`config.mk`:
```
export PLATFORM = ihp-sg13g2
export DESIGN_NAME = cpu_run_controller
export DESIGN_NICKNAME = d
export VERILOG_FILES = /design/src/rtl/cpu_harness_pkg.sv /design/src/rtl/sat_counter.sv /design/src/rtl/cpu_run_controller.sv
export SDC_FILE = /design/constraint.sdc
export NUM_CORES = 1
export LEC_CHECK = 0
export ABC_AREA = 1
export BUFFER_PORTS_ARGS = -buffer_cell sg13g2_buf_2
export CAP_MARGIN = 20
export CELL_PAD_IN_SITES_DETAIL_PLACEMENT = 0
export CELL_PAD_IN_SITES_GLOBAL_PLACEMENT = 1
export CORE_UTILIZATION = 40
export CTS_BUF_LIST = sg13g2_buf_4 sg13g2_buf_8
export DETAILED_ROUTE_END_ITERATION = 8
export GPL_TIMING_DRIVEN = 0
export PLACE_DENSITY = 0.91
export REMOVE_ABC_BUFFERS = 1
export SLEW_MARGIN = 25
export SYNTH_ARGS = -nofsm -noshare
export SYNTH_HDL_FRONTEND = slang
export SYNTH_SLANG_ARGS = --single-unit
```
`constraint.sdc`:
```
create_clock -name clk -period 2.5 [get_ports clk]
set_input_delay 0.5 -clock clk [delete_from_list [all_inputs] [get_ports clk]]
set_output_delay 0.5 -clock clk [all_outputs]
set_load 0.1 [all_outputs]
```
`src/rtl/cpu_harness_pkg.sv`:
```
// Shared types for the CPU run harness: controller states, output bundle and
// register channel indices.
package cpu_harness_pkg;

  localparam int REG_W = 32;

  // Register channel indices within cpu_regs/result_regs
  localparam int CH_V0 = 0;
  localparam int CH_V3 = 1;

  typedef enum logic [2:0] {
    ST_IDLE      = 3'd0,
    ST_RESET_CPU = 3'd1,
    ST_CHECK     = 3'd2,
    ST_RUN       = 3'd3,
    ST_DONE      = 3'd4,
    ST_TIMEOUT   = 3'd5,
    ST_FAULT     = 3'd6
  } run_state_t;

  typedef struct packed {
    logic cpu_reset;
    logic cpu_clk_enable;
    logic busy;
    logic done;
    logic timed_out;
    logic reset_fault;
  } run_outputs_t;

  // Moore output decode; the caller registers the result of the next state
  function automatic run_outputs_t decode_outputs(input run_state_t s);
    run_outputs_t o;
    o = '0;
    case (s)
      ST_RESET_CPU: begin
        o.cpu_reset = 1'b1;
        o.busy      = 1'b1;
      end
      ST_CHECK, ST_RUN: begin
        o.cpu_clk_enable = 1'b1;
        o.busy           = 1'b1;
      end
      ST_DONE:    o.done        = 1'b1;
      ST_TIMEOUT: o.timed_out   = 1'b1;
      ST_FAULT:   o.reset_fault = 1'b1;
      default:    o = '0;
    endcase
    return o;
  endfunction

  function automatic logic start_allowed(input run_state_t s);
    return (s == ST_IDLE) || (s == ST_DONE) || (s == ST_TIMEOUT) || (s == ST_FAULT);
  endfunction

endpackage

```
`src/rtl/sat_counter.sv`:
```
// Saturating up-counter with synchronous active-low reset, synchronous clear
// and count enable. Holds at all-ones instead of wrapping.
module sat_counter #(
  parameter int CNT_W = 32
) (
  input  logic             clk,
  input  logic             rst_n,
  input  logic             clear,
  input  logic             enable,
  output logic [CNT_W-1:0] count
);

  always_ff @(posedge clk) begin
    // NOTE: sequential state uses non-blocking assignments so every flop samples pre-edge values.
    if (!rst_n) begin
      count <= '0;
    end else if (clear) begin
      count <= '0;
    end else if (enable && (count != '1)) begin
      count <= count + 1'b1;
    end
  end

endmodule

```
`src/rtl/cpu_run_controller.sv`:
```
// Run controller for the MIPS harvard CPU harness: sequences CPU reset and
// clock enable, checks active after reset, times the run and captures registers.
module cpu_run_controller
  import cpu_harness_pkg::*;
#(
  parameter int RESET_CYCLES    = 1,
  parameter int TIMEOUT_CYCLES  = 15,
  parameter int NUM_REGS        = 2,
  parameter int CNT_W           = 32,
  parameter int HALT_ON_ZERO_PC = 0
) (
  input  logic                      clk,
  input  logic                      reset,
  input  logic                      start,
  input  logic                      cpu_active,
  input  logic [REG_W-1:0]          cpu_instr_address,
  input  logic [REG_W*NUM_REGS-1:0] cpu_regs,
  output logic                      cpu_reset,
  output logic                      cpu_clk_enable,
  output logic                      busy,
  output logic                      done,
  output logic                      timed_out,
  output logic                      reset_fault,
  output logic [CNT_W-1:0]          cycle_count,
  output logic [REG_W*NUM_REGS-1:0] result_regs
);

  localparam int RST_W = (RESET_CYCLES > 1) ? $clog2(RESET_CYCLES) : 1;
  localparam logic [RST_W-1:0] RST_LAST     = RST_W'(RESET_CYCLES - 1);
  // The RUN cycle whose edge would bring the count up to TIMEOUT_CYCLES
  localparam logic [CNT_W:0]   TIMEOUT_LAST = (CNT_W + 1)'(TIMEOUT_CYCLES - 1);

  run_state_t       state;
  run_state_t       next_state;
  logic [RST_W-1:0] rst_cnt;
  logic [RST_W-1:0] rst_cnt_next;
  run_outputs_t     outs;
  logic             start_accept;
  logic             stop;
  logic             run_exit;

  always_comb begin
    // NOTE: every signal gets a default first so no latch is inferred on unlisted paths.
    next_state   = state;
    rst_cnt_next = rst_cnt;
    start_accept = 1'b0;
    stop         = !cpu_active || ((HALT_ON_ZERO_PC != 0) && (cpu_instr_address == '0));

    if (start_allowed(state) && start) begin
      next_state   = ST_RESET_CPU;
      rst_cnt_next = '0;
      start_accept = 1'b1;
    end else begin
      case (state)
        ST_RESET_CPU: begin
          if (rst_cnt == RST_LAST) next_state = ST_CHECK;
          else                     rst_cnt_next = rst_cnt + 1'b1;
        end
        ST_CHECK: next_state = cpu_active ? ST_RUN : ST_FAULT;
        ST_RUN: begin
          // Stop wins over timeout when both land on the same cycle
          if (stop)                                         next_state = ST_DONE;
          else if ({1'b0, cycle_count} >= TIMEOUT_LAST)     next_state = ST_TIMEOUT;
        end
        ST_IDLE, ST_DONE, ST_TIMEOUT, ST_FAULT: next_state = state;
        default: next_state = ST_IDLE;
      endcase
    end
  end

  assign run_exit = (state == ST_RUN) && (next_state != ST_RUN);

  always_ff @(posedge clk) begin
    if (!reset) begin
      state       <= ST_IDLE;
      rst_cnt     <= '0;
      outs        <= '0;
      // NOTE: capture registers are reset too, so the outputs are all zero in IDLE after reset.
      result_regs <= '0;
    end else begin
      state   <= next_state;
      rst_cnt <= rst_cnt_next;
      outs    <= decode_outputs(next_state);
      if (start_accept) begin
        result_regs <= '0;
      end else if (run_exit) begin
        result_regs <= cpu_regs;
      end
    end
  end

  sat_counter #(
    .CNT_W (CNT_W)
  ) u_cycle_counter (
    .clk    (clk),
    .rst_n  (reset),
    .clear  (start_accept),
    .enable (state == ST_RUN),
    .count  (cycle_count)
  );

  assign cpu_reset      = outs.cpu_reset;
  assign cpu_clk_enable = outs.cpu_clk_enable;
  assign busy           = outs.busy;
  assign done           = outs.done;
  assign timed_out      = outs.timed_out;
  assign reset_fault    = outs.reset_fault;

endmodule

```
Word level (Yosys, flattened, before mapping)

Index checks and enable logic that the tools add are counted.

Input bits: 100
Bits in registers: 106
Output and inout port bits: 102
Word-level logic and storage cells: 54

Eq/ne operators: 14
Magnitude comparators: 1
Bitwise gates (word level): 1
Mux-type cells: 14
Reductions and logical operators: 12
Add/subtract/negate cells: 2

Operators with widths:

| kind                  | count |
|---|---|
| $add 32x1->32 const B | 1 |
| $ge 32x4->1 const B   | 1 |
| $ne 32x32->1 const B  | 1 |
| $eq 3x3->1 const B    | 6 |
| $mux 3                | 5 |
| $eq 3x2->1 const B    | 4 |
| $pmux 3 s4            | 1 |
| $mux 1                | 8 |
| $eq 3x1->1 const B    | 2 |
| $reduce_or 2->1       | 3 |
| $reduce_or 4->1       | 1 |
| $logic_and 1x1->1     | 3 |
| $logic_not 3->1       | 1 |
| $logic_or 1x1->1      | 3 |
| $ne 3x2->1 const B    | 1 |
| $reduce_or 3->1       | 1 |
| $add 1x1->1 const B   | 1 |
| $not 1->1             | 1 |

Longest topological paths before layout

Gate-level depths: netlist of the first run.

Depth in word-level cells: 9
Depth in mapped cells: 14
Mapped depth without buffers: 13

By module

Synthesis of the first run repeated with hierarchy kept, for this count alone.

Cells, all modules: 621
Area, all modules: 10220.5 µm²

Modules (own cells, without submodules):

| module             | area each (µm²) | times used | sequential area each (µm²) | cells each |
|---|---|---|---|---|
| cpu_run_controller | 6686.1          | 1          | 3576.2                     | 360 |
| sat_counter        | 3534.5          | 1          | 1567.6                     | 261 |

Worst setup path after synthesis of the first run

Ideal clock, no wire load.

Path kind: register to register
Start: register u_cycle_counter.count[0]
End: register u_cycle_counter.count[19]
Cell stages (with the launch flop): 14
Arrival time: 2.236 ns
Buffers on the path: 2
Period minus slack after synthesis: 2.358 ns
Setup slack: 0.142 ns
Cell sequence: dfrbpq_1 > nand2_2 > nor2_2 > nand3_1 > nor3_2 > nand4_1 > nor3_2 > nand4_1 > nor3_2 > nand3_1 > buf_4 > buf_8 > a21oi_1 > nor2_2

Word-level cells in the longest chain between the ends: 2
Elaborated cells on any way between the ends: 3
Classes of those cells: add/sub: 1; eq/ne: 1; reduce/logical: 1

RTL lines:

| what                                                                  | line              | RTL |
|---|---|---|
| start, declared                                                       | sat_counter.sv:10 | `output logic [CNT_W-1:0] count` |
| start signal, assigned                                                | sat_counter.sv:20 | `count <= count + 1'b1;` |
| parallel branches: the longest is 2 deep, another holds $add 32x1->32 | --                |  |

Several ways; the timed one is not identified.
A chain may end at the register's enable or synchronous reset.

Worst setup path in the final report of the first run

Start: register u_cycle_counter.count[4]
End: register u_cycle_counter.count[6]

The elaborated chain is that of the path after synthesis.

==> results by group, run 1 <==
Final layout
  – Layout Nets: 1106
  – Fin area: 12900 µm²
  – Area Overhead vs Synth: 37.6%
  – Layout fillers: 1322
  – Proportion of layout cells with a drive suffix above 1: 23.0%
  – # diodes: 0
  – Post-route insts no fill: 1011

Die
  – Tapcells: 0
  – Starting Density: 40.6%
  – Die ar.: 35400 µm²
  – I/O pins: 202
  – Placeable core area: 23100 µm²
  – FP Rows: 40
  – Die height: 188 µm
  – Die Wd: 188 µm

Place
  – Cells after DPL: 894
  – GPL Wtd Cong: 0.547
  – Detail Placement HPWL: 16200 µm
  – DP Area: 11700 µm²
  – Buffers on Ports: 169

Yosys
  – Mapped cell area: 9380 µm²
  – Seq/Total Area, Yosys: 54.8%
  – FF+latch count, synth: 105
  – YS warnings: 1
  – Mapped Cells: 603
  – Syn avg cell area: 15.6 µm²
  – Distinct cell type count after synthesis: 28
  – Most used DFF post-synth: dfrbpq_1

Route
  – Via/cell ratio: 4.92
  – Pre-Repair DR Iteration Count: 4
  – Residual DRC: 0
  – Final wirelength: 21600 µm
  – Antenna viol nets, final: 0
  – Drt wl/cell: 21.4 µm
  – Vias: 4979
  – Drt initial violations: 240

Timing
  – Tcrit/Tclk final: 105%
  – Worst Tran Pin Value: 0.250 ns
  – Peak Freq: 383 MHz
  – TNS Setup: -0.113 ns
  – Fin. max-slew vios: 0
  – Min Tclk post-route: 2.61 ns
  – Worst setup margin: -0.113 ns
  – Final setup violation count: 1
  – Relative slew slack: 90.0%
  – Pins over their fanout limit: 1
  – Final hold vios: 0
  – Skew final: 0.00616 ns
  – RSZ-0062 raised after global routing: yes

Clock tree
  – Post-CTS Hold Buffers: 0
  – Reg clk slew, reported paths: 0.03 ns
  – Clock buffer count from CTS: 17
  – Clk sink count: 105
  – Clock root buffer: buf_8
  – Clock latency on the worst-skew pair: 0.24 ns
  – CTS H-Tree Depth: 4
  – CTS tree: done
  – Clk buf depth: 2

Global route
  – GR Overflow Total: 0
  – First-pass GRT wire length: 31400 µm
  – Largest net degree at the start of global routing: 17
  – Vias in the first global route: 4766
  – Initial antenna violation count: 0
  – Total track usage: 7.75%

Outcome
  – Failing checks: fanout limit, setup timing
  – Status: finished, violations left

Critical path
  – Startpoint types: flop
  – Critical Path AT: 2.72 ns
  – WS Path Type: reg -> reg
  – Crit end category: flop
  – Crit-path max FO: 4
  – Worst EP required: 2.61 ns
  – Largest stage delay on the critical path: 0.21 ns
  – CP max-delay cell: dfrbpq_2
  – Cell mode on critical path: buf_1

Power
  – Pleak: 697 nW
  – Worst VDD drop: 0.00527 V
  – PD cells: 269 nW/µm²

Hold path
  – Worst hold path class: reg -> reg

Flow run
  – Maxcap violations: 0
[final timing paths]
path,end,startpoint,cells after the start,slack [ns]
worst max-delay path,u_cycle_counter.count[6],u_cycle_counter.count[4],31,-0.11
worst min-delay path,result_regs[29],result_regs[29],2,0.29
worst max register to register,u_cycle_counter.count[6],u_cycle_counter.count[4],31,-0.11
worst min register to register,result_regs[29],result_regs[29],2,0.29
[repair_timing]
item	CTS	global route
resized for setup	8	15
endpoints found under the setup margin	26	25
pin swaps	6	10
setup buffers	16	88
[critical path: cells and delay by family, from the launching register on]
family          cells  cell delay [ns]
buf+inv            26             1.87
flops               1             0.21
compound gates      1             0.12
simple gates        4             0.31
[cells by family after synthesis]
| logic type | synth area share [%] |
|---|---|
| other cells | 0.0774 |
| compound gates | 15.5 |
| simple gates | 17.1 |
| xor+xnor | 2.63 |
| flops | 54.8 |
| buf+inv | 9.83 |
[cell usage in the layout, fill, tap and decap left out]
cell type  instances
buf_2            171
buf_1            137
inv_1            114
tiehi            105
dfrbpq_1         100
a21oi_1           79
o21ai_1           71
nand2_1           48
nor2_1            33
nand3_1           25
buf_8             19
nor2b_1           18
xnor2_1           17
nand2_2           14
nor2_2             8
nor3_1             7
nand4_1            7
a21oi_2            5
nor4_1             5
dfrbpq_2           5
nor2b_2            4
nand2b_1           4
buf_4              4
nor3_2             3
nand3b_1           2
and3_1             2
and2_1             2
a22oi_1            1
a21o_1             1
[metrics by stage]
stage | hold WS, ns | util, % | setup slack (ns) | power (mW)
global placement | 0.276 | 49.1 | -3.02 | 2.62
finish | 0.285 | 55.9 | -0.113 | 3.47
global route | 0.301 | 55.9 | -0.337 | 3.58
CTS | 0.288 | 53.2 | 0.0230 | 3.50
floorplan | 0.354 | - | -1.15 | 2.52
detailed placement | 0.277 | 50.7 | -0.733 | 2.58
[layout make-up]
| class | count | area (µm²) | area share, % |
|---|---|---|---|
| multi-input combinational | 356 | 3320 | 25.7 |
| inverter | 107 | 582 | 4.51 |
| timing repair buffer | 314 | 2650 | 20.5 |
| clock buffer | 17 | 401 | 3.11 |
| clock inverter | 7 | 38.1 | 0.295 |
| sequential | 105 | 5150 | 39.9 |
| tie | 105 | 762 | 5.90 |
[metal layers]
layer | global-route usage [%] | wire (µm) | up-vias
Metal1 | - | - | 2716
Metal4 | 0.0754 | 796 | 0
Metal3 | 11.5 | 8720 | 115
Metal5 | 0 | 0 | -
Metal2 | 20.4 | 12100 | 2148
[synth_stat cells (7+ instances only)]
cell | instances | area (µm²)
o21ai_1 | 71 | 644
buf_1 | 26 | 189
nand3_1 | 25 | 227
inv_1 | 107 | 582
nand4_1 | 7 | 76.2
a21oi_1 | 79 | 717
nor2_2 | 7 | 76.2
nor2_1 | 34 | 247
nand2_2 | 12 | 131
nor2b_1 | 19 | 172
nand2_1 | 50 | 363
dfrbpq_1 | 105 | 5140
xnor2_1 | 17 | 247
nor3_1 | 7 | 63.5
[state kept, by name, indices dropped and copies added, names as in the netlist]
register               flops
cpu_clk_enable             1
done                       1
state                      3
reset_fault                1
timed_out                  1
result_regs               64
u_cycle_counter.count     32
busy                       1
cpu_reset                  1
[power by group]
group          internal (mW)  total [mW]  switching [mW]
clock                  0.504       0.916           0.411
combinational         0.0779       0.252           0.174
sequential              2.30        2.31         0.00770
No activity file was read; power rests on OpenSTA's default activity.
==> run 2: changes to the inputs <==
- CELL_PAD_IN_SITES_DETAIL_PLACEMENT: 0 -> 1
- clock period: 2.5 -> 2.95 ns (I/O delays scaled with it)
==> run 2 against run 1 <==
  * The flow finishes with violations (fanout limit)
  * Maximum frequency down 5.2%
  * Hold slack better by 0.0011 ns
  * Global-route usage up 0.89 points
  * Clock power down 14%
  * Power down 15%
  * Critical endpoint is now u_cycle_counter.count[12]
  * Largest cell class unchanged
==> results by group, run 2 (synthesized netlist as in run 1, its figures left out) <==
Outcome
  – Status: finished, violations left
  – Failing checks: fanout limit

Clock tree
  – CTS H-Tree Depth: 4
  – Post-CTS Hold Buffers: 0
  – Clk sink count: 105
  – Clock latency on the worst-skew pair: 0.24 ns
  – CTS tree: done
  – Reg clk slew, reported paths: 0.04 ns
  – Clock root buffer: buf_8
  – Clock buffer count from CTS: 17
  – Clk buf depth: 2

Final layout
  – Register area: 5140 µm²
  – Proportion of layout cells with a drive suffix above 1: 23.9%
  – Biggest regs: result_regs x64, u_cycle_counter.count x32, state x3
  – Layout fillers: 1685
  – Layout Nets: 1021
  – Fin area: 12200 µm²
  – Biggest register: result_regs
  – Commonest non-fill, non-tap cells in the layout: buf_2, inv_1, dfrbpq_1, tiehi, a21oi_1
  – Largest register FFs: 64
  – Multi-input logic area: 3310 µm²
  – Most common cell after layout, fill and taps aside: buf_2
  – Area Overhead vs Synth: 30.3%
  – # diodes: 0

Timing
  – Tcrit/Tclk final: 93.4%
  – Worst hold slack: 0.286 ns
  – Worst Tran Pin Value: 0.256 ns
  – Worst setup margin: 0.195 ns
  – Fin. max-slew vios: 0
  – Peak Freq: 363 MHz
  – Final hold vios: 0
  – Pins over their fanout limit: 1
  – Skew final: 0.00897 ns
  – Min Tclk post-route: 2.76 ns
  – Final setup violation count: 0
  – Relative slew slack: 89.8%

Route
  – Pre-Repair DR Iteration Count: 4
  – Drt initial violations: 245
  – Drt wl/cell: 24.6 µm
  – Residual DRC: 0
  – Antenna viol nets, final: 0
  – Final wirelength: 22800 µm
  – Via/cell ratio: 5.11
  – Vias: 4733

Critical path
  – CP Cell Sequence: nand2_2 > nor2_2 > nand3_1 > nor3_2 > nand4_1 > buf_2 > nor3_2 > nand4_1 > nor3_2 > nand3_1 > buf_2 > buf_2 > nand2_2 > buf_4 > buf_2 > nand2_1 > a21oi_1
  – Worst reg2reg endpoint: u_cycle_counter.count[12]
  – Crit Reg-Reg Startpoint: u_cycle_counter.count[0]
  – Worst EP required: 3.05 ns
  – Startpoint types: flop
  – CP max-delay cell: dfrbpq_1
  – CP delay by family, top: simple AND/OR/NAND/NOR gates
  – Worst reg-to-reg path cell count: 17
  – R2R setup slack: 0.19 ns
  – WS Path Type: reg -> reg
  – Largest stage delay on the critical path: 0.25 ns
  – Critical Path AT: 2.86 ns
  – Critical path buffers and inverters: 5
  – Crit end category: flop
  – Cell mode on critical path: buf_2
  – Crit-path max FO: 8

Place
  – GPL Wtd Cong: 0.547
  – Detail Placement HPWL: 18300 µm
  – Worst slack, placed: -0.419 ns
  – Buffers on Ports: 169
  – DP Area: 11700 µm²

Hold path
  – Hold depth: 2
  – Hold wc startpoint: result_regs[25]
  – Worst hold path class: reg -> reg
  – WHS Endpoint: result_regs[25]

Die
  – Die height: 188 µm
  – Die Wd: 188 µm
  – I/O pins: 202
  – Placeable core area: 23100 µm²
  – FP Rows: 40
  – Die ar.: 35400 µm²
  – Starting Density: 40.6%
  – Tapcells: 0

Power
  – Total Power: 2.95 mW
  – PD cells: 242 nW/µm²
  – Worst VDD drop: 0.00599 V
  – Pleak: 635 nW

Global route
  – GR Overflow Total: 0
  – First-pass GRT wire length: 35000 µm
  – Vias in the first global route: 5056
  – Largest net degree at the start of global routing: 17
  – Initial antenna violation count: 0
  – Total track usage: 8.64%

Flow run
  – Maxcap violations: 0
==> run 2: changes by cell type in the layout (fill, tap and decap cells not counted), sizes merged <==
| cell | previous run | this run |
|---|---|---|
| buf | 331 | 246 |
==> run 2: worst max-delay path by stage <==
| stage | from | endpoint | slack [ns] | cells past startpoint |
|---|---|---|---|---|
| 2_1_floorplan | state[0] | result_regs[0] | -0.70 | 5 |
| 3_3_place_gp | start | reset_fault | -2.66 | 7 |
| 3_5_place_dp | u_cycle_counter.count[0] | u_cycle_counter.count[12] | -0.42 | 17 |
| 4_1_cts | u_cycle_counter.count[0] | u_cycle_counter.count[12] | 0.004 | 18 |
| 5_1_grt | u_cycle_counter.count[0] | u_cycle_counter.count[12] | -0.05 | 17 |
| 6_report | u_cycle_counter.count[0] | u_cycle_counter.count[12] | 0.19 | 17 |
==> run 2: final cells by class <==
| cell class | instances | area share [%] |
|---|---|---|
| clock buffer | 17 | 3.28 |
| tie | 105 | 6.24 |
| sequential | 105 | 42.1 |
| inverter | 107 | 4.77 |
| clock inverter | 7 | 0.312 |
| timing repair buffer | 229 | 16.2 |
| multi-input combinational | 356 | 27.1 |
==> run 2: through the flow <==
stage | cells | TNS (ns) | utilization, %
CTS | 924 | 0 | 52.8
detailed placement | 894 | -5.18 | 50.7
finish | 926 | 0 | 52.9
floorplan | 673 | -55.40 | -
global route | 926 | -0.215 | 52.9
global placement | 842 | -213.23 | 49.1
==> run 2: worst reg2reg max path: cells and delay by family (launching register included) <==
family	cells	stage delay, ns
AO/OA/AOI/OAI	1	0.07
AND/OR/NAND/NOR	11	1.57
buffers and inverters	5	0.72
flip-flops	1	0.25
==> run 2: layer usage <==
| metal | track usage, % | share of wire, % | wire length (µm) | vias to the layer above |
|---|---|---|---|---|
| Metal1 | - | - | - | 2541 |
| Metal2 | 23.3 | 58 | 13300 | 2112 |
| Metal3 | 12.1 | 39 | 8770 | 80 |
| Metal4 | 0.465 | 3.2 | 722 | 0 |
| Metal5 | 0 | 0 | 0 | - |
==> run 2: timing repair <==
action,4_1_cts,5_1_grt
pin swaps,5,4
setup buffers,6,3
setup endpoints to repair,22,22
resized for setup,2,3
==> run 2: report_power, final <==
part	switching, mW	internal, mW	total, mW
combinational	0.151	0.0649	0.216
clock	0.357	0.428	0.785
sequential	0.00676	1.95	1.95
==> run 3: changes to the inputs <==
- GPL_TIMING_DRIVEN: 0 -> default
- PLACE_DENSITY: 0.91 -> default
- PLACE_DENSITY_LB_ADDON: default -> 0.1
==> run 3 against run 2 <==
  * The flow still finishes with violations (fanout limit)
  * Global-route usage fell by 0.45 points
  * Critical path depth is 3 lower
  * Cell count decreased by 0.97%
==> results by group, run 3 (synthesized netlist as in run 1, its figures left out) <==
Die
  – I/O pins: 202
  – Die ar.: 35400 µm²
  – FP Rows: 40
  – Die height: 188 µm
  – Tapcells: 0
  – Die Wd: 188 µm
  – Placeable core area: 23100 µm²
  – Starting Density: 40.6%

Clock tree
  – Clock buffer count from CTS: 17
  – CTS H-Tree Depth: 4
  – CTS tree: done
  – Reg clk slew, reported paths: 0.03 ns
  – Clk sink count: 105
  – Clock root buffer: buf_8
  – Resized Gates After CTS: 0
  – Postcts setup bufs: 0
  – Clock latency on the worst-skew pair: 0.24 ns
  – Post-CTS Hold Buffers: 0
  – Clk buf depth: 2

Route
  – Drt initial violations: 211
  – Drt wl/cell: 23.2 µm
  – Final wirelength: 21300 µm
  – Residual DRC: 0
  – Vias: 4525
  – Via/cell ratio: 4.93
  – Antenna viol nets, final: 0
  – Pre-Repair DR Iteration Count: 4

Final layout
  – Multi-input logic area: 3310 µm²
  – Layout fillers: 1693
  – Largest register FFs: 64
  – Register area: 5140 µm²
  – Most common cell after layout, fill and taps aside: buf_2
  – # diodes: 0
  – Layout Nets: 1012
  – Biggest register: result_regs
  – Area Overhead vs Synth: 29.5%
  – Proportion of layout cells with a drive suffix above 1: 23.8%
  – Biggest regs: result_regs x64, u_cycle_counter.count x32, state x3
  – Commonest non-fill, non-tap cells in the layout: buf_2, inv_1, dfrbpq_1, tiehi, a21oi_1
  – Post-route insts no fill: 917

Critical path
  – Crit end category: flop
  – Worst EP required: 3.06 ns
  – Crit-path max FO: 8
  – CP max-delay cell: dfrbpq_1
  – Startpoint types: flop
  – CP Cell Sequence: nand2_2 > nor2_2 > nand3_1 > nor3_2 > nand4_1 > nor3_2 > nand4_1 > nor3_2 > nand3_1 > buf_1 > buf_1 > nand3_1 > nand2_1 > nor2b_1
  – Largest stage delay on the critical path: 0.25 ns
  – WS Path Type: reg -> reg
  – Critical Path AT: 2.70 ns

Timing
  – RSZ-0062 raised after global routing: no
  – Peak Freq: 386 MHz
  – Final hold vios: 0
  – Final setup violation count: 0
  – Tcrit/Tclk final: 87.8%
  – Relative slew slack: 89.4%
  – Worst Tran Pin Value: 0.266 ns
  – Pins over their fanout limit: 1
  – Skew final: 0.00830 ns
  – Fin. max-slew vios: 0
  – Min Tclk post-route: 2.59 ns
  – Worst hold slack: 0.285 ns

Power
  – Pleak: 640 nW
  – PD cells: 242 nW/µm²
  – Worst VDD drop: 0.00357 V

Place
  – Detail Placement HPWL: 17600 µm
  – GPL Wtd Cong: 0.559
  – Cells after DPL: 893
  – Buffers on Ports: 169

Flow run
  – Maxcap violations: 0

Global route
  – Total track usage: 8.18%
  – First-pass GRT wire length: 33400 µm
  – GR Overflow Total: 0
  – Initial antenna violation count: 0
  – Largest net degree at the start of global routing: 17
  – Vias in the first global route: 4874

Outcome
  – Status: finished, violations left
  – Failing checks: fanout limit

Hold path
  – Worst hold path class: reg -> reg
## run 3: cell count changes in the layout (fill, tap and decap cells not counted)
cell   previous run  this run
buf_2           173       170
buf_1            55        49
## run 3: report_power, final
group          total, mW  switching, mW  internal [mW]
logic              0.211          0.147         0.0647
registers           1.95        0.00693           1.95
clock network      0.780          0.352          0.428
## run 3: final cells by class
class,instances,share of cell area [%]
sequential,105,42.4
multi-input combinational,356,27.2
timing repair buffer,220,15.7
tie,105,6.27
inverter,107,4.80
clock buffer,17,3.30
clock inverter,7,0.314
## run 3: final timing paths
check	startpoint	endpoint	slack, ns	depth (start not counted)
min reg2reg	result_regs[30]	result_regs[30]	0.28	2
max	u_cycle_counter.count[0]	u_cycle_counter.count[10]	0.36	14
max reg2reg	u_cycle_counter.count[0]	u_cycle_counter.count[10]	0.36	14
min	result_regs[30]	result_regs[30]	0.28	2
## run 3: routing by layer
layer / global-route usage, % / vias up / routed length [µm]
Metal2: 21.4 / 1964 / 12300
Metal4: 0 / 2 / 133
Metal1: - / 2538 / -
Metal3: 12.3 / 21 / 8850
Metal5: 0 / - / 5
## run 3: per-stage QoR
stage / total power, mW / setup slack, ns / instance area, µm² / setup TNS [ns] / utilization, %
after floorplan: 2.14 / -0.700 / 9790 / -55.40 / -
after detailed placement: 2.18 / 0.375 / 11700 / 0 / 50.7
final: 2.95 / 0.361 / 12100 / 0 / 52.6
after CTS: 2.97 / 0.347 / 12100 / 0 / 52.6
after global placement: 2.18 / 0.485 / 11700 / 0 / 50.7
after global routing: 3.05 / 0.0381 / 12100 / 0 / 52.6
## run 3: worst max-delay path, delay by kind of cell, from the launching register on
family / cells / cell delay, ns
AND/OR/NAND/NOR: 12 / 1.86
buffers and inverters: 2 / 0.37
flip-flops: 1 / 0.25
